The PDK used here is ASAP7 with modified .lib files: the timing, capacitance and power values were changed, while the .lef, .gds and wire RC files are unchanged. All results below are for the modified .lib, and differ from what the original PDK gives.

===== config.mk =====
export PLATFORM = asap7
export DESIGN_NAME = sd_reg_initiator
export DESIGN_NICKNAME = d
export VERILOG_FILES = /design/src/rtl/sd_reg_initiator.sv
export SDC_FILE = /design/constraint.sdc
export NUM_CORES = 1
export LEC_CHECK = 0
export BUFFER_PORTS_ARGS = -buffer_cell BUFx2_ASAP7_75t_R
export CAP_MARGIN = 20
export CORE_MARGIN = 1.2
export CORE_UTILIZATION = 51
export CORNER = TC
export DETAILED_ROUTE_END_ITERATION = 8
export MAX_ROUTING_LAYER = M5
export PLACE_DENSITY = 0.91
export SETUP_SLACK_MARGIN = 30.0
export SLEW_MARGIN = 20
export SYNTH_ARGS = -nofsm -noshare
export SYNTH_HDL_FRONTEND = slang
export SYNTH_SLANG_ARGS = --single-unit
export TC_NLDM_LIB_FILES = /design/modified/asap7sc7p5t_AO_RVT_TT_nldm_211120.lib /design/modified/asap7sc7p5t_INVBUF_RVT_TT_nldm_220122.lib /design/modified/asap7sc7p5t_OA_RVT_TT_nldm_211120.lib /design/modified/asap7sc7p5t_SIMPLE_RVT_TT_nldm_211120.lib /design/modified/asap7sc7p5t_SEQ_RVT_TT_nldm_220123.lib

===== constraint.sdc =====
# times in ps, capacitances in fF
create_clock -name clk -period 315 [get_ports clk]
set_input_delay 0 -clock clk [delete_from_list [all_inputs] [get_ports clk]]
set_output_delay 0 -clock clk [all_outputs]
set_load 1 [all_outputs]

===== src/rtl/sd_reg_initiator.sv =====
// sd_reg_initiator: single-command req/ack bus initiator for the SD host
// register file. Accepts one read/write command at a time, runs one req/ack
// handshake and returns a one-cycle response pulse.
// Optional feature macro: SD_REG_INITIATOR_TIMEOUT_EN enables the WAIT_ACK
// timeout counter and the rsp_err timeout response; without it WAIT_ACK waits
// indefinitely and rsp_err is tied low.
module sd_reg_initiator #(
    parameter int unsigned DATA_W      = 32,
    parameter int unsigned ADDR_W      = 5,
    parameter int unsigned TIMEOUT_CYC = 16,
    parameter int unsigned TO_W        = 5
) (
    input  logic              clk,
    input  logic              reset,
    input  logic              cmd_valid,
    output logic              cmd_ready,
    input  logic              cmd_rw,
    input  logic [ADDR_W-1:0] cmd_addr,
    input  logic [DATA_W-1:0] cmd_wdata,
    output logic              rsp_valid,
    output logic [DATA_W-1:0] rsp_rdata,
    output logic              rsp_err,
    output logic              busy,
    output logic              reg_req,
    output logic              reg_rw,
    output logic [ADDR_W-1:0] reg_addr,
    output logic [DATA_W-1:0] reg_data_in,
    input  logic [DATA_W-1:0] reg_data_out,
    input  logic              reg_ack
);

    localparam logic [1:0] IDLE     = 2'd0;
    localparam logic [1:0] WAIT_ACK = 2'd1;
    localparam logic [1:0] RELEASE  = 2'd2;

    logic [1:0] state;

    // An ack only counts once it has been seen low inside WAIT_ACK, so an ack
    // already high at accept time (stale or spurious) can never complete the
    // command. With the register file's timing the low sample always lands on
    // the first WAIT_ACK edge, so normal latency is unchanged.
    logic       ack_armed;

`ifdef SD_REG_INITIATOR_TIMEOUT_EN
    localparam logic [TO_W-1:0] TO_LAST = TO_W'(TIMEOUT_CYC - 1);
    logic [TO_W-1:0] count;
    logic            err_q;
    assign rsp_err = err_q;
`else
    assign rsp_err = 1'b0;
`endif

    assign cmd_ready = (state == IDLE) && !reset;
    assign busy      = (state != IDLE);

    // Command FSM: accept, hold req until a fresh ack, respond, wait for ack release.
    always_ff @(posedge clk) begin
        if (reset) begin
            state       <= IDLE;
            ack_armed   <= 1'b0;
            reg_req     <= 1'b0;
            reg_rw      <= 1'b0;
            reg_addr    <= '0;
            reg_data_in <= '0;
            rsp_valid   <= 1'b0;
            rsp_rdata   <= '0;
`ifdef SD_REG_INITIATOR_TIMEOUT_EN
            count       <= '0;
            err_q       <= 1'b0;
`endif
        end else begin
            case (state)
                IDLE: begin
                    rsp_valid <= 1'b0;
                    if (cmd_valid) begin
                        reg_rw      <= cmd_rw;
                        reg_addr    <= cmd_addr;
                        reg_data_in <= cmd_wdata;
                        reg_req     <= 1'b1;
                        ack_armed   <= 1'b0;
`ifdef SD_REG_INITIATOR_TIMEOUT_EN
                        count       <= '0;
`endif
                        state       <= WAIT_ACK;
                    end
                end
                WAIT_ACK: begin
`ifdef SD_REG_INITIATOR_TIMEOUT_EN
                    count <= count + 1'b1;
`endif
                    if (!reg_ack) begin
                        ack_armed <= 1'b1;
                    end
                    if (reg_ack && ack_armed) begin
                        reg_req   <= 1'b0;
                        rsp_valid <= 1'b1;
                        rsp_rdata <= reg_rw ? reg_data_out : '0;
`ifdef SD_REG_INITIATOR_TIMEOUT_EN
                        err_q     <= 1'b0;
`endif
                        state     <= RELEASE;
                    end
`ifdef SD_REG_INITIATOR_TIMEOUT_EN
                    else if (count == TO_LAST) begin
                        reg_req   <= 1'b0;
                        rsp_valid <= 1'b1;
                        rsp_rdata <= '0;
                        err_q     <= 1'b1;
                        state     <= RELEASE;
                    end
`endif
                end
                RELEASE: begin
                    rsp_valid <= 1'b0;
                    if (!reg_ack) begin
                        state <= IDLE;
                    end
                end
                default: begin
                    state     <= IDLE;
                    reg_req   <= 1'b0;
                    rsp_valid <= 1'b0;
                end
            endcase
        end
    end

endmodule


===== asap7_excerpts/config.mk =====
# Some lines of asap7/config.mk
# The design's config.mk overrides what is set with ?=.
export DONT_USE_CELLS          = *x1p*_ASAP7* *xp*_ASAP7*
export DONT_USE_CELLS          += SDF* ICG*
export PLACE_DENSITY ?= 0.60
export MIN_ROUTING_LAYER       ?= M2
export MIN_CLK_ROUTING_LAYER   ?= M4
export MAX_ROUTING_LAYER       ?= M7

===== asap7_excerpts/tech.lef =====
# Some lines of asap7/lef/asap7_tech_1x_201209.lef
LAYER M2
  TYPE ROUTING ;
  DIRECTION HORIZONTAL ;
  WIDTH 0.018 ;
  PITCH 0.045 0.036 ;
END M2
LAYER M3
  TYPE ROUTING ;
  DIRECTION VERTICAL ;
  PITCH 0.036 ;
  WIDTH 0.018 ;
END M3
LAYER M4
  TYPE ROUTING ;
  DIRECTION HORIZONTAL ;
  PITCH 0.048 ;
  WIDTH 0.024 ;
END M4
LAYER M5
  TYPE ROUTING ;
  DIRECTION VERTICAL ;
  PITCH 0.048 ;
  WIDTH 0.024 ;
END M5
LAYER M6
  TYPE ROUTING ;
  DIRECTION HORIZONTAL ;
  PITCH 0.064 ;
  WIDTH 0.032 ;
END M6
LAYER M7
  TYPE ROUTING ;
  DIRECTION VERTICAL ;
  PITCH 0.064 ;
  WIDTH 0.032 ;
  TYPE ROUTING ;
  DIRECTION VERTICAL ;
END M7
# Some lines of asap7/lef/asap7sc7p5t_28_R_1x_220121a.lef
SITE asap7sc7p5t
  CLASS CORE ;
  SIZE 0.054 BY 0.270 ;
END asap7sc7p5t

===== asap7_excerpts/setRC.tcl =====
# Some lines of asap7/setRC.tcl
# Resistance in kohm and capacitance in fF, per um of wire. Final timing uses extracted values instead.
set_layer_rc -layer M2 -resistance 4.62311E-02 -capacitance 1.84542E-01
set_layer_rc -layer M3 -resistance 3.63251E-02 -capacitance 1.53955E-01
set_layer_rc -layer M4 -resistance 2.03083E-02 -capacitance 1.89434E-01
set_layer_rc -layer M5 -resistance 1.93005E-02 -capacitance 1.71593E-01
set_layer_rc -layer M6 -resistance 1.18619E-02 -capacitance 1.76146E-01
set_layer_rc -layer M7 -resistance 1.25311E-02 -capacitance 1.47030E-01
set_wire_rc -signal -resistance 3.23151E-02 -capacitance 1.73323E-01
set_wire_rc -clock -resistance 5.13971E-02 -capacitance 1.44549E-01

===== asap7_excerpts/modified/cells.lib =====
/* Modified .lib (not the original ASAP7 values) */
/* Excerpt of the modified library that the flow read. It holds, for a selection of cell families,
   the type with the most total area after synthesis of run 1. It also covers part of the worst
   setup path after layout of run 1. Delay tables are given for some arcs of that path, cut to the
   rows and columns near its slews and loads. Further tables are examples, with their first few
   index points only. Units and nominal conditions, the same in each file, are given once. Other
   cells, attributes and tables are omitted. */
/* /design/modified/asap7sc7p5t_AO_RVT_TT_nldm_211120.lib (modified) */
library (asap7sc7p5t_AO_RVT_TT_nldm_211120) {
  delay_model : table_lookup;
  capacitive_load_unit (1,ff);
  leakage_power_unit : "1pW";
  time_unit : "1ps";
  voltage_unit : "1V";
  nom_voltage : 0.7;
  lu_table_template (delay_template_7x7_x1) {
    variable_1 : input_net_transition;
    variable_2 : total_output_net_capacitance;
  }
  cell (AO21x1_ASAP7_75t_R) {
    area : 0.08748;
    leakage_power () {
      value : 182;
    }
    pin (Y) {
      direction : output;
      function : "(A1 * A2) + (B)";
      max_capacitance : 46.08;
      timing () {
        related_pin : "A1";
        timing_sense : positive_unate;
        timing_type : combinational;
        cell_rise (delay_template_7x7_x1) {
          index_1 ("5, 10, 20");
          index_2 ("0.72, 1.44");
          values ( \
            "15.8188, 18.9236", \
            "16.8699, 19.9732", \
            "18.8007, 21.9073" \
          );
        }
      }
    }
    pin (A1) {
      direction : input;
      capacitance : 0.428139;
    }
    pin (A2) {
      direction : input;
      capacitance : 0.438915;
    }
    pin (B) {
      direction : input;
      capacitance : 0.439467;
    }
  }
}
/* /design/modified/asap7sc7p5t_INVBUF_RVT_TT_nldm_220122.lib (modified) */
library (asap7sc7p5t_INVBUF_RVT_TT_nldm_211120) {
  lu_table_template (delay_template_7x7_x1) {
    variable_1 : input_net_transition;
    variable_2 : total_output_net_capacitance;
  }
  power_lut_template (power_template_7x7_x1) {
    variable_1 : input_transition_time;
    variable_2 : total_output_net_capacitance;
  }
  cell (BUFx12f_ASAP7_75t_R) {
    area : 0.26244;
    pin (Y) {
      direction : output;
      function : "A";
      max_capacitance : 368.64;
      timing () {
        related_pin : "A";
        timing_sense : positive_unate;
        timing_type : combinational;
        cell_fall (delay_template_7x7_x1) {
          index_1 ("20, 40, 80");
          index_2 ("11.52, 23.04");
          values ( \
            "34.0526, 39.6326", \
            "42.6354, 48.3696", \
            "54.5182, 60.5103" \
          );
        }
      }
    }
    pin (A) {
      direction : input;
      capacitance : 1.59316;
    }
  }
  cell (BUFx6f_ASAP7_75t_R) {
    area : 0.1458;
    leakage_power () {
      value : 409.272;
    }
    pin (Y) {
      direction : output;
      function : "A";
      max_capacitance : 184.32;
      internal_power () {
        related_pin : "A";
        rise_power (power_template_7x7_x1) {
          index_1 ("5, 10, 20");
          index_2 ("2.88, 5.76, 11.52");
          values ( \
            "0.435626, 0.455359, 0.47504", \
            "0.426658, 0.444974, 0.464884", \
            "0.414096, 0.429362, 0.446448" \
          );
        }
      }
    }
    pin (A) {
      direction : input;
      capacitance : 0.817952;
    }
  }
  cell (INVx1_ASAP7_75t_R) {
    area : 0.04374;
    leakage_power () {
      value : 103.341;
    }
    pin (Y) {
      direction : output;
      function : "!A";
      max_capacitance : 46.08;
      timing () {
        related_pin : "A";
        timing_sense : negative_unate;
        timing_type : combinational;
        cell_rise (delay_template_7x7_x1) {
          index_1 ("5, 10, 20");
          index_2 ("0.72, 1.44");
          values ( \
            "10.9824, 15.6476", \
            "13.832, 18.4693", \
            "18.4332, 24.2771" \
          );
        }
      }
    }
    pin (A) {
      direction : input;
      capacitance : 0.545537;
    }
  }
}
/* /design/modified/asap7sc7p5t_OA_RVT_TT_nldm_211120.lib (modified) */
library (asap7sc7p5t_OA_RVT_TT_nldm_211120) {
  lu_table_template (delay_template_7x7_x1) {
    variable_1 : input_net_transition;
    variable_2 : total_output_net_capacitance;
  }
  power_lut_template (power_template_7x7_x1) {
    variable_1 : input_transition_time;
    variable_2 : total_output_net_capacitance;
  }
  cell (OA211x2_ASAP7_75t_R) {
    area : 0.11664;
    leakage_power () {
      value : 310.554;
    }
    pin (Y) {
      direction : output;
      function : "(A1 * B * C) + (A2 * B * C)";
      max_capacitance : 92.16;
      internal_power () {
        related_pin : "C";
        when : "(!A1 * A2 * B)";
        rise_power (power_template_7x7_x1) {
          index_1 ("5, 10, 20");
          index_2 ("1.44, 2.88");
          values ( \
            "0.228064, 0.235555", \
            "0.225675, 0.233335", \
            "0.223974, 0.231046" \
          );
        }
      }
    }
    pin (A1) {
      direction : input;
      capacitance : 0.366069;
    }
    pin (A2) {
      direction : input;
      capacitance : 0.387681;
    }
    pin (B) {
      direction : input;
      capacitance : 0.295359;
    }
    pin (C) {
      direction : input;
      capacitance : 0.303341;
    }
  }
  cell (OA21x2_ASAP7_75t_R) {
    area : 0.10206;
    pin (Y) {
      direction : output;
      function : "(A1 * B) + (A2 * B)";
      max_capacitance : 92.16;
      timing () {
        related_pin : "A1";
        timing_sense : positive_unate;
        timing_type : combinational;
        cell_fall (delay_template_7x7_x1) {
          index_1 ("5, 10, 20");
          index_2 ("1.44, 2.88, 5.76");
          values ( \
            "23.6205, 27.0721, 32.7507", \
            "24.8656, 28.3077, 33.9947", \
            "27.364, 30.802, 36.4925" \
          );
        }
      }
    }
    pin (A1) {
      direction : input;
      capacitance : 0.416013;
    }
    pin (A2) {
      direction : input;
      capacitance : 0.438668;
    }
    pin (B) {
      direction : input;
      capacitance : 0.42949;
    }
  }
}
/* /design/modified/asap7sc7p5t_SIMPLE_RVT_TT_nldm_211120.lib (modified) */
library (asap7sc7p5t_SIMPLE_RVT_TT_nldm_211120) {
  lu_table_template (delay_template_7x7_x1) {
    variable_1 : input_net_transition;
    variable_2 : total_output_net_capacitance;
  }
  cell (AND2x2_ASAP7_75t_R) {
    area : 0.08748;
    pin (Y) {
      direction : output;
      function : "(A * B)";
      max_capacitance : 92.16;
      timing () {
        related_pin : "B";
        timing_sense : positive_unate;
        timing_type : combinational;
        cell_fall (delay_template_7x7_x1) {
          index_1 ("20, 40, 80");
          index_2 ("1.44, 2.88, 5.76");
          values ( \
            "31.1968, 35.1538, 41.9501", \
            "39.4657, 43.5601, 50.3354", \
            "51.1124, 55.4743, 62.6408" \
          );
        }
      }
    }
    pin (A) {
      direction : input;
      capacitance : 0.391494;
    }
    pin (B) {
      direction : input;
      capacitance : 0.426321;
    }
  }
  cell (AND3x1_ASAP7_75t_R) {
    area : 0.08748;
    leakage_power () {
      value : 143.079;
    }
    pin (Y) {
      direction : output;
      function : "(A * B * C)";
      max_capacitance : 46.08;
    }
    pin (A) {
      direction : input;
      capacitance : 0.477702;
    }
    pin (B) {
      direction : input;
      capacitance : 0.447942;
    }
    pin (C) {
      direction : input;
      capacitance : 0.447355;
    }
  }
  cell (NAND2x1_ASAP7_75t_R) {
    area : 0.08748;
    leakage_power () {
      value : 115.869;
    }
    pin (Y) {
      direction : output;
      function : "(!A) + (!B)";
      max_capacitance : 46.08;
      timing () {
        related_pin : "A";
        timing_sense : negative_unate;
        timing_type : combinational;
        cell_rise (delay_template_7x7_x1) {
          index_1 ("5, 10");
          index_2 ("0.72, 1.44");
          values ( \
            "18.6788, 24.0143", \
            "21.7665, 27.2772" \
          );
        }
      }
    }
    pin (A) {
      direction : input;
      capacitance : 0.802048;
    }
    pin (B) {
      direction : input;
      capacitance : 0.802168;
    }
  }
  cell (NOR2x1_ASAP7_75t_R) {
    area : 0.08748;
    leakage_power () {
      value : 96.0135;
    }
    pin (Y) {
      direction : output;
      function : "(!A * !B)";
      max_capacitance : 46.08;
      timing () {
        related_pin : "A";
        timing_sense : negative_unate;
        timing_type : combinational;
        cell_rise (delay_template_7x7_x1) {
          index_1 ("5, 10");
          index_2 ("0.72, 1.44, 2.88");
          values ( \
            "10.3507, 13.4797, 19.6439", \
            "12.0276, 15.1813, 21.3775" \
          );
        }
      }
    }
    pin (A) {
      direction : input;
      capacitance : 0.951292;
    }
    pin (B) {
      direction : input;
      capacitance : 0.966321;
    }
  }
  cell (OR3x1_ASAP7_75t_R) {
    area : 0.08748;
    leakage_power () {
      value : 114.592;
    }
    pin (Y) {
      direction : output;
      function : "(A) + (B) + (C)";
      max_capacitance : 46.08;
    }
    pin (A) {
      direction : input;
      capacitance : 0.455462;
    }
    pin (B) {
      direction : input;
      capacitance : 0.425858;
    }
    pin (C) {
      direction : input;
      capacitance : 0.426078;
    }
  }
  cell (OR4x2_ASAP7_75t_R) {
    area : 0.11664;
    pin (Y) {
      direction : output;
      function : "(A) + (B) + (C) + (D)";
      max_capacitance : 92.16;
      timing () {
        related_pin : "C";
        timing_sense : positive_unate;
        timing_type : combinational;
        cell_fall (delay_template_7x7_x1) {
          index_1 ("10, 20");
          index_2 ("1.44, 2.88");
          values ( \
            "78.8553, 86.9641", \
            "82.2967, 90.382" \
          );
        }
      }
    }
    pin (A) {
      direction : input;
      capacitance : 0.457574;
    }
    pin (B) {
      direction : input;
      capacitance : 0.424714;
    }
    pin (C) {
      direction : input;
      capacitance : 0.422209;
    }
    pin (D) {
      direction : input;
      capacitance : 0.435618;
    }
  }
  cell (TIELOx1_ASAP7_75t_R) {
    area : 0.04374;
    leakage_power () {
      value : 1.87082;
    }
    pin (L) {
      direction : output;
      function : "0";
    }
  }
}
/* /design/modified/asap7sc7p5t_SEQ_RVT_TT_nldm_220123.lib (modified) */
library (asap7sc7p5t_SEQ_RVT_TT_nldm_220123) {
  lu_table_template (delay_template_7x7) {
    variable_1 : input_net_transition;
    variable_2 : total_output_net_capacitance;
  }
  power_lut_template (passive_power_template_7x1) {
    variable_1 : input_transition_time;
  }
  cell (DFFHQNx1_ASAP7_75t_R) {
    area : 0.2916;
    leakage_power () {
      value : 415.824;
    }
    pin (QN) {
      direction : output;
      function : "IQN";
      max_capacitance : 46.08;
    }
    pin (CLK) {
      direction : input;
      capacitance : 0.446252;
      internal_power () {
        when : "(!D * !QN)";
        fall_power (passive_power_template_7x1) {
          index_1 ("5, 10, 20");
          values ( \
            "0.573837, 0.570405, 0.564506" \
          );
        }
      }
    }
    pin (D) {
      direction : input;
      capacitance : 0.525293;
    }
    ff (IQN,IQNN) {
      clocked_on : "CLK";
      next_state : "!D";
    }
  }
  cell (DFFHQNx2_ASAP7_75t_R) {
    area : 0.30618;
    pin (QN) {
      direction : output;
      function : "IQN";
      max_capacitance : 92.16;
      timing () {
        related_pin : "CLK";
        timing_sense : non_unate;
        timing_type : rising_edge;
        cell_fall (delay_template_7x7) {
          index_1 ("40, 80");
          index_2 ("2.88, 5.76, 11.52");
          values ( \
            "87.7156, 98.898, 115.24", \
            "97.0161, 108.199, 124.547" \
          );
        }
      }
    }
    pin (CLK) {
      direction : input;
      capacitance : 0.446367;
    }
    pin (D) {
      direction : input;
      capacitance : 0.525487;
    }
    ff (IQN,IQNN) {
      clocked_on : "CLK";
      next_state : "!D";
    }
  }
}

(results with the modified .lib)
# --- Use of the excerpt's cells after synthesis of run 1 ---
synth_cell_usage:
  columns: ["cell_type", "count", "area_um2"]
  rows:
  - ["DFFHQNx1", 75, 21.870]
  - ["OA211x2", 37, 4.316]
  - ["BUFx6f", 29, 4.228]
  - ["INVx1", 78, 3.412]
  - ["OA21x2", 33, 3.368]
  - ["OR3x1", 37, 3.237]
  - ["AND3x1", 36, 3.149]
  - ["AND2x2", 28, 2.449]
  - ["NOR2x1", 9, 0.787]
  - ["AO21x1", 8, 0.700]
  - ["BUFx12f", 2, 0.525]
  - ["NAND2x1", 2, 0.175]
  - ["OR4x2", 1, 0.117]
  - ["TIELOx1", 1, 0.044]
  - ["types not in the excerpt (7)", 70, 5.365]
  - ["all cells", 446, 53.742]

# --- Worst setup path after layout of run 1, arc by arc ---
# Loads are pin plus wire capacitance. Wire resistance can move a delay away from a plain table lookup.
layout_launch:
  kind: "flip-flop to flip-flop"
  launch_clk_at_ps: 88.4
layout_arcs:
  columns: ["cell_type", "arc", "edge_in_out", "wire_delay_in_ps", "input_transition_ps", "fanout", "load_cap_fF", "arc_delay_ps"]
  rows:
  - ["DFFHQNx2", "CLK -> QN", "rise -> fall", 0.0, 47.7, 5, 5.02, 97.6]
  - ["BUFx6f", "A -> Y", "fall -> fall", 0.3, 47.0, 3, 1.56, 39.2]
  - ["OR4x2", "C -> Y", "fall -> fall", 0.1, 11.4, 2, 2.60, 85.8]
  - ["BUFx12f", "A -> Y", "fall -> fall", 0.2, 37.6, 26, 16.19, 42.8]
  - ["AND2x2", "B -> Y", "fall -> fall", 4.0, 26.9, 1, 0.67, 31.9]
  - ["OA21x2", "A1 -> Y", "fall -> fall", 0.1, 9.7, 1, 0.77, 23.2]
layout_path_end:
  t_arrival_ps: 413.6
  required_ps: 408.0
  slack_ps: -5.6

(results with the modified .lib)
==> results_dict.tcl, run 1 <==
set metrics [dict create \
    status "complete, but fails checks" \
    violations "setup timing" \
    synthAdderAreaFrac 0 \
    ys_warn_count 1 \
    die_x_um 12.7 \
    n_fill_cell 413 \
    ys_ff_latch 75 \
    synth_xor_xnor_area_share 0 \
    drt-m2-wl_um 507 \
    start_util 0.527 \
    layout_min_cycle_time_ps 321 \
    synth-simple-area-share 0.192 \
    gp_congestion 0.583 \
    postSynthAreaPerCell_um2 0.120 \
    yosysUniqueCellTypes 21 \
    crit_end "rsp_rdata[22]$_SDFFE_PP0P_" \
    cts.sinks 75 \
    criticalPathCategory "flip-flop to flip-flop" \
    vias_per_cell 6.23 \
    pre_cts_ws_ps 3.86 \
    stdcell_area_um2 77.6 \
    grt_overflow 0 \
    mostFrequentLayoutCell "BUFx2" \
    mostFrequentLayoutCells "341 x BUFx2, 76 x INVx1, 73 x DFFHQNx1" \
    regToRegSetupSlack_ps -6 \
    p_per_area_mw_per_mm2 7870 \
    power_uw 611 \
    dr.first_iter.drc_count 117 \
    peakVddDrop_mv 4.30 \
    placed_area_um2 58.8 \
    relSlewSlack 0.682 \
    diodes 0 \
    vias 4995 \
    synth-compound-area-share 0.156 \
    core_um2 102 \
    worstHoldPathType "input pin to flip-flop" \
    grt_pass1_wl_mm 2.21 \
    drc 0 \
    end_kind "flip-flop" \
    skew_ps 7.14 \
    h-tree-depth 3 \
    cp.arrival_ps 414 \
    m4_length_um 179 \
    r2r-start "state[0]$_SDFFE_PP0P_" \
    cp_slowest_cell "DFFHQNx2" \
    syn_nets 520 \
    grt_pass1_vias 4564 \
    post-route-util 0.761 \
    ys_seq_area_frac 0.407 \
    post-route-period-util 1.02 \
    io_pins 149 \
    wl_per_cell_um 2.02 \
    fmax_ghz 3.12 \
    cp_cell_sequence "BUFx6f, OR4x2, BUFx12f, AND2x2, OA21x2" \
    drive_gt1_frac 0.669 \
    hpwl_um 830 \
    grt_start_max_net_pins 54 \
    syn_inst 446 \
    crit_start "state[0]$_SDFFE_PP0P_" \
    synth_async_sr_flop_share 0 \
    syn_area_um2 53.7 \
    p_leak_nw 110 \
    timing.rr.end "rsp_rdata[22]$_SDFFE_PP0P_" \
    syn2layout_area_growth_pct 44.5 \
    clk_pin_slew_ps 50 \
    first_pass_iters 4 \
    drv_cap 0 \
    cts-root-buf "BUFx2" \
    cts_max_path_buffers 2 \
    wl_mm 1.62 \
    dieArea_um2 160 \
    tightest_slew_ps 102 \
    crit_path_max_incr_delay_ps 98 \
    setup_viol 23 \
    worst-endpoint-required_ps 408 \
    cts_tree "built" \
    crit_fanout 26 \
    cts_inserted_buffers 9 \
    rsz0062_at_grt "yes" \
    rr_worst_depth 5 \
    die_y_um 12.7 \
    clkLatencyLatePin_ps 89 \
    ant_nets 0 \
    worst_setup_path_start_kind "flip-flop" \
    nets 797 \
    slew_violations 0 \
    route.m3.wl_um 834 \
    grt_usage 0.138 \
    synth_comb_area_leader "buffers and inverters" \
    fin_setup_tns_ps -69.7 \
    setup_ws_ps -5.55 \
    num_rows 37 \
    portBuffers 147 \
    ys.flop_type "DFFHQNx1" \
    hold_violations 0 \
]
stage by stage:
| step | hold slack [ps] | std cells |
|---|---|---|
| after global placement | 43.3 | 583 |
| after floorplan | 18.4 | 446 |
| after detailed placement | 44.1 | 583 |
| final | 13.7 | 802 |
| after global routing | 2.96 | 802 |
| after CTS | -38.4 | 734 |
flip-flops by register name (all words and copies together), names as in the netlist:
name / flops
reg_data_in: 32
rsp_rdata: 32
reg_addr: 5
reg_rw: 1
state: 2
reg_req: 1
ack_armed: 1
rsp_valid: 1
power breakdown:
group          total (mW)  internal [mW]  switching, mW
clock network       0.175         0.0847         0.0904
registers           0.299          0.295        0.00442
logic               0.136         0.0863         0.0501
total               0.611          0.466          0.145
cells by family after synthesis:
family,count (synthesis)
buf+inv,175
simple gates,117
other cells,1
compound gates,78
flops,75
Yosys cell counts, types with 8 or more instances:
cell type | n | area [um2]
AND2x2 | 28 | 2.45
AND3x1 | 36 | 3.15
AO21x1 | 8 | 0.700
BUFx2 | 57 | 4.16
BUFx3 | 8 | 0.700
BUFx6f | 29 | 4.23
DFFHQNx1 | 75 | 21.9
INVx1 | 78 | 3.41
NOR2x1 | 9 | 0.787
OA211x2 | 37 | 4.32
OA21x2 | 33 | 3.37
OR3x1 | 37 | 3.24
worst min-delay path by stage:
stage / startpoint / slack (ps) / end / cells past startpoint
after floorplan: cmd_addr[2] / 18 / reg_addr[2]$_SDFFE_PP0P_ / 2
after global routing: reg_data_out[23] / 3 / rsp_rdata[23]$_SDFFE_PP0P_ / 6
after detailed placement: cmd_addr[2] / 44 / reg_addr[2]$_SDFFE_PP0P_ / 3
after global placement: cmd_addr[2] / 43 / reg_addr[2]$_SDFFE_PP0P_ / 3
final: reg_data_out[23] / 14 / rsp_rdata[23]$_SDFFE_PP0P_ / 6
after CTS: reset / -38 / rsp_rdata[29]$_SDFFE_PP0P_ / 3
repair_timing:
| item | in CTS | in global routing |
|---|---|---|
| gates cloned | 5 | 3 |
| hold buffers | 124 | 62 |
| pin swaps | 42 | 11 |
| endpoints found under the setup margin | 73 | 70 |
| endpoints found under the hold margin | 74 | 54 |
| setup buffers | 6 | 3 |
| resized for setup | 24 | 7 |
layout make-up:
| cell class | instances | area, um2 | share of cell area |
|---|---|---|---|
| Timing Repair Buffer | 359 | 28.8 | 0.371 |
| Sequential cell | 75 | 21.9 | 0.282 |
| Multi-Input combinational cell | 198 | 19.4 | 0.250 |
| Inverter | 79 | 3.54 | 0.0456 |
| Tap cell | 74 | 2.16 | 0.0278 |
| Clock buffer | 15 | 1.71 | 0.0220 |
| Clock inverter | 1 | 0.0729 | 0.000939 |
| Tie cell | 1 | 0.0437 | 0.000563 |
critical path, delay by kind of cell (launching register included):
family / cells / cell delay (ps)
AND/OR/NAND/NOR: 2 / 118
buffers and inverters: 2 / 82
flip-flops: 1 / 98
AO/OA/AOI/OAI: 1 / 23
routing by layer:
layer  vias to the layer above  share of wire  track usage
M1                        1923              -            -
M2                        2549           0.31        0.206
M3                         423           0.52        0.223
M4                         100           0.11       0.0428
M5                           0          0.059       0.0465
M6                           0              0            -
M7                           -              0            -
Power figures use the tool's default switching activity.
==> run 2, diff against run 1 <==
--- a/config.mk
+++ b/config.mk
@@ -7,7 +7,6 @@
 export LEC_CHECK = 0
 export BUFFER_PORTS_ARGS = -buffer_cell BUFx2_ASAP7_75t_R
 export CAP_MARGIN = 20
-export CORE_MARGIN = 1.2
 export CORE_UTILIZATION = 51
 export CORNER = TC
 export DETAILED_ROUTE_END_ITERATION = 8
(results with the modified .lib)
==> run 2 against run 1 <==
Effect of this change:
- the run still ends with setup timing unresolved
- worst setup slack worse by 5.5 ps
- non-clock buffer count increased by 3
- core utilization up 1.1 points
- critical path type unchanged
- largest cell class unchanged
- largest power group unchanged
- highest routed layer unchanged
==> results_dict.tcl, run 2 (synthesis gave the netlist of run 1 again) <==
set metrics [dict create \
    vias_per_cell 6.21 \
    peakVddDrop_mv 4.29 \
    p_comb_frac 0.226 \
    post-route-period-util 1.04 \
    grt_pass1_vias 4644 \
    io_pins 149 \
    reg_top3 "reg_data_in x32, rsp_rdata x32, reg_addr x5" \
    worst-endpoint-required_ps 410 \
    p_int_uw 430 \
    drc 0 \
    holdPathEnd "rsp_valid$_SDFFE_PP0P_" \
    worstHoldPathType "input pin to flip-flop" \
    cp_top_family "simple AND/OR/NAND/NOR gates" \
    wl_per_cell_um 1.97 \
    p_leak_nw 116 \
    grt_pass1_wl_mm 2.15 \
    vias 4997 \
    cp_cell_sequence "BUFx6f, INVx5, OR4x2, BUFx6f, AND2x4, OA21x2" \
    hold_violations 0 \
    clk_pin_slew_ps 56 \
    status "complete, but fails checks" \
    dr.first_iter.drc_count 96 \
    placed_area_um2 59.1 \
    wl_mm 1.59 \
    hold_slack_ps 9.46 \
    violations "setup timing" \
    layout_min_cycle_time_ps 326 \
    diodes 0 \
    setup_viol 27 \
    rr_worst_depth 6 \
    cts_max_path_buffers 2 \
    power.share.sequential 0.509 \
    holdCritStartpoint "reset" \
    criticalPathCategory "flip-flop to flip-flop" \
    power_uw 588 \
    first_pass_iters 4 \
    dieArea_um2 150 \
    stdcell_area_um2 78.8 \
    slew_violations 0 \
    crit_fanout 8 \
    gp_congestion 0.583 \
    clockPowerShare 0.265 \
    cts_inserted_buffers 9 \
    portBuffers 147 \
    grt_usage 0.145 \
    drv_cap 0 \
    cts_tree "built" \
    end_kind "flip-flop" \
    relSlewSlack 0.787 \
    crit_path_max_incr_delay_ps 98 \
    timing.rr.end "rsp_rdata[0]$_SDFFE_PP0P_" \
    fmax_ghz 3.07 \
    min_path_cells 5 \
    num_rows 37 \
    grt_start_max_net_pins 41 \
    r2r-start "state[1]$_SDFFE_PP0P_" \
    grt_overflow 0 \
    nets 800 \
    cp.arrival_ps 421 \
    regToRegSetupSlack_ps -11 \
    crit_top_cell "BUFx6f" \
    core_um2 102 \
    crit_start "state[1]$_SDFFE_PP0P_" \
    p_switching_uw 158 \
    die_x_um 12.3 \
    path_buf_inv 3 \
    rsz0062_at_grt "yes" \
    n_fill_cell 391 \
    worst_setup_path_start_kind "flip-flop" \
    ant_nets 0 \
    clkLatencyLatePin_ps 91 \
    setup_ws_ps -11.0 \
    cts-root-buf "BUFx2" \
    die_y_um 12.3 \
    skew_ps 8.38 \
    syn2layout_area_growth_pct 46.6 \
    hpwl_um 800 \
    h-tree-depth 3 \
    cts.sinks 75 \
    mostFrequentLayoutCells "340 x BUFx2, 74 x INVx1, 73 x DFFHQNx1" \
    mostFrequentLayoutCell "BUFx2" \
    p_per_area_mw_per_mm2 7460 \
    cp_slowest_cell "OR4x2" \
    start_util 0.527 \
    fin_setup_tns_ps -175 \
    post-route-util 0.772 \
    p_sw_frac 0.268 \
    tightest_slew_ps 68.2 \
    drive_gt1_frac 0.672 \
]
-- run 2: what timing repair did --
item	4_1_cts	5_1_grt
pin swaps	40	15
resized for setup	32	23
endpoints found under the setup margin	73	58
cloned	6	3
hold endpoints to repair	75	49
hold buffers	123	61
setup buffers	6	5
-- run 2: worst max-delay path by stage --
stage,end,cells after the start
after detailed placement,rsp_rdata[14]$_SDFFE_PP0P_,4
after floorplan,rsp_rdata[10]$_SDFFE_PP0P_,7
final,rsp_rdata[0]$_SDFFE_PP0P_,6
after CTS,cmd_ready,5
after global placement,rsp_rdata[14]$_SDFFE_PP0P_,4
after global routing,cmd_ready,5
-- run 2: final cells by class --
class                      instances  area (um2)  area share
timing repair buffer             362        28.8       0.366
tap                               74        2.16      0.0274
inverter                          79        3.57      0.0454
clock inverter                     6       0.598     0.00759
tie                                1      0.0437    0.000555
sequential                        75        21.9       0.278
multi-input combinational        198        20.8       0.264
clock buffer                      10       0.860      0.0109
-- run 2: routing by layer --
metal  GRT usage  routed length [um]  part of all wire  vias to the layer above
M1             -                   -                 -                     1929
M3         0.230                 805              0.51                      420
M4        0.0391                 191              0.12                      111
M2         0.222                 483              0.30                     2537
M5        0.0514                 108             0.068                        0
M7             -                   0                 0                        -
M6             -                   0                 0                        0
-- run 2: stage by stage --
stage | cells | setup slack [ps]
3_3_place_gp | 585 | 13.4
4_1_cts | 736 | -5.98
2_1_floorplan | 446 | 10.5
5_1_grt | 805 | -13.9
6_report | 805 | -11.0
3_5_place_dp | 585 | 4.21
-- run 2: tightest hold or removal path: stages --
cell	delay, ps
BUFx2	19
BUFx2	25
BUFx2	34
OR4x1	36
INVx1	13
-- run 2: power groups by stage --
| stage | logic, mW | clock network, mW | registers, mW |
|---|---|---|---|
| floorplan | 0.0668 | 0 | 0.311 |
| global placement | 0.0849 | 0 | 0.312 |
| detailed placement | 0.0860 | 0 | 0.312 |
| CTS | 0.114 | 0.155 | 0.299 |
| global route | 0.139 | 0.164 | 0.300 |
| finish | 0.133 | 0.155 | 0.299 |
==> run 3, diff against run 2 <==
--- a/config.mk
+++ b/config.mk
@@ -5,13 +5,12 @@
 export SDC_FILE = /design/constraint.sdc
 export NUM_CORES = 1
 export LEC_CHECK = 0
-export BUFFER_PORTS_ARGS = -buffer_cell BUFx2_ASAP7_75t_R
 export CAP_MARGIN = 20
-export CORE_UTILIZATION = 51
+export CORE_UTILIZATION = 40
 export CORNER = TC
 export DETAILED_ROUTE_END_ITERATION = 8
+export DONT_BUFFER_PORTS = 1
 export MAX_ROUTING_LAYER = M5
-export PLACE_DENSITY = 0.91
 export SETUP_SLACK_MARGIN = 30.0
 export SLEW_MARGIN = 20
 export SYNTH_ARGS = -nofsm -noshare
(results with the modified .lib)
==> run 3 against run 2 <==
Effect of this change:
- the flow finishes with violations (hold timing)
- sequential share of layout area up 5.0 points
- die area up 23%
- flip-flop and latch count unchanged
- count of clock-buffer cells in the layout up 2
==> results_dict.tcl, run 3 (synthesis gave the netlist of run 1 again) <==
set metrics [dict create \
    cts_tree "built" \
    cp_slowest_cell "DFFHQNx2" \
    worst_setup_path_start_kind "flip-flop" \
    core_um2 131 \
    p_per_area_mw_per_mm2 8520 \
    nets 668 \
    clk_pin_slew_ps 31 \
    fmax_ghz 3.44 \
    ant_nets 0 \
    fin_setup_tns_ps 0 \
    num_rows 42 \
    wl_mm 1.31 \
    status "complete, but fails checks" \
    route.m3.wl_um 600 \
    worst-endpoint-required_ps 402 \
    skew_ps 5.05 \
    die_x_um 13.6 \
    cp_top_family "simple AND/OR/NAND/NOR gates" \
    syn2layout_area_growth_pct 24.0 \
    dieArea_um2 185 \
    clkLatencyLatePin_ps 89 \
    drc 0 \
    mostFrequentLayoutCells "216 x BUFx2, 76 x INVx1, 74 x DFFHQNx1" \
    cts.sinks 75 \
    layout_min_cycle_time_ps 291 \
    grt_usage 0.0990 \
    violations "hold timing" \
    end_kind "flip-flop" \
    cts_inserted_buffers 9 \
    power_uw 568 \
    reg_top3 "reg_data_in x32, rsp_rdata x32, reg_addr x5" \
    tightest_slew_ps 156 \
    portBuffers 0 \
    rsz0062_at_grt "yes" \
    mostFrequentLayoutCell "BUFx2" \
    worstHoldPathType "input pin to flip-flop" \
    grt_pass1_vias 3593 \
    hpwl_um 715 \
    hold_violations 11 \
    h-tree-depth 3 \
    gp_congestion 0.580 \
    diodes 0 \
    die_y_um 13.6 \
    path_buf_inv 2 \
    cts_max_path_buffers 2 \
    start_util 0.410 \
    grt_pass1_wl_mm 1.74 \
    cts-root-buf "BUFx4" \
    io_pins 149 \
    setup_viol 0 \
    p_leak_nw 94.4 \
    wl_per_cell_um 1.92 \
    criticalPathCategory "flip-flop to flip-flop" \
    grt_overflow 0 \
    slew_violations 0 \
    drt-m2-wl_um 451 \
    peakVddDrop_mv 3.03 \
    cp.arrival_ps 378 \
    crit_path_max_incr_delay_ps 89 \
    m4_length_um 151 \
    post-route-period-util 0.923 \
    vias_per_cell 6.29 \
    vias 4287 \
    crit_fanout 32 \
    n_fill_cell 600 \
    cp_cell_sequence "INVx5, OR4x2, BUFx12f, AND2x2, OA21x2" \
    grt_start_max_net_pins 38 \
    relSlewSlack 0.511 \
    first_pass_iters 3 \
    drive_gt1_frac 0.594 \
    drv_cap 0 \
    dr.first_iter.drc_count 54 \
    hold_slack_ps -25.0 \
]
==> run 3: repair_timing <==
action	CTS	global route
resized for setup	5	3
setup buffers	2	0
endpoints found under the setup margin	28	72
hold buffers	101	115
gates cloned	2	1
pin swaps	1	1
endpoints found under the hold margin	75	73
==> run 3: worst paths after layout <==
check | endpoint | slack, ps | depth (start not counted) | startpoint
setup / recovery | rsp_rdata[2]$_SDFFE_PP0P_ | 24 | 5 | state[1]$_SDFFE_PP0P_
hold / removal | reg_data_in[14]$_SDFFE_PP0P_ | -25 | 3 | cmd_wdata[14]
setup reg to reg | rsp_rdata[2]$_SDFFE_PP0P_ | 24 | 5 | state[1]$_SDFFE_PP0P_
hold reg to reg | rsp_rdata[23]$_SDFFE_PP0P_ | 80 | 2 | rsp_rdata[23]$_SDFFE_PP0P_
==> run 3: layer usage <==
layer | vias up | share of wire | GRT usage
M5 | 0 | 0.083 | 0.0450
M7 | - | 0 | -
M2 | 2168 | 0.34 | 0.164
M3 | 361 | 0.46 | 0.137
M4 | 103 | 0.12 | 0.0301
M1 | 1655 | - | -
M6 | 0 | 0 | -
==> run 3: power breakdown <==
part | total, mW | switching (mW) | internal [mW]
Sequential | 0.300 | 0.00425 | 0.295
Combinational | 0.105 | 0.0412 | 0.0634
Clock | 0.164 | 0.0911 | 0.0726
Total | 0.568 | 0.137 | 0.431
==> run 3: worst reg2reg max path: cells and delay by family (launching register included) <==
family / cells / stage delay (ps)
and+or+nand+nor: 2 / 119
DFF: 1 / 89
buffers and inverters: 2 / 59
AOI/OAI and AO/OA: 1 / 23
==> run 3: through the flow <==
step	std cells	worst slack [ps]	cell area [um2]	hold WS [ps]	utilization
2_1_floorplan	446	10.5	53.8	18.4	-
3_3_place_gp	446	26.2	48.3	-1.08	0.369
3_5_place_dp	446	23.0	48.3	-0.260	0.369
4_1_cts	566	17.5	58.1	-52.4	0.443
5_1_grt	682	9.32	66.7	-30.1	0.509
6_report	682	24.3	66.7	-25.0	0.509
==> run 3: layout make-up <==
cell class / count / area, um2 / area share
sequential: 75 / 21.9 / 0.328
multi-input combinational: 195 / 18.8 / 0.282
timing repair buffer: 233 / 18.3 / 0.275
inverter: 79 / 3.54 / 0.0531
tap: 84 / 2.45 / 0.0367
clock buffer: 12 / 1.36 / 0.0203
clock inverter: 3 / 0.219 / 0.00328
tie: 1 / 0.0437 / 0.000656
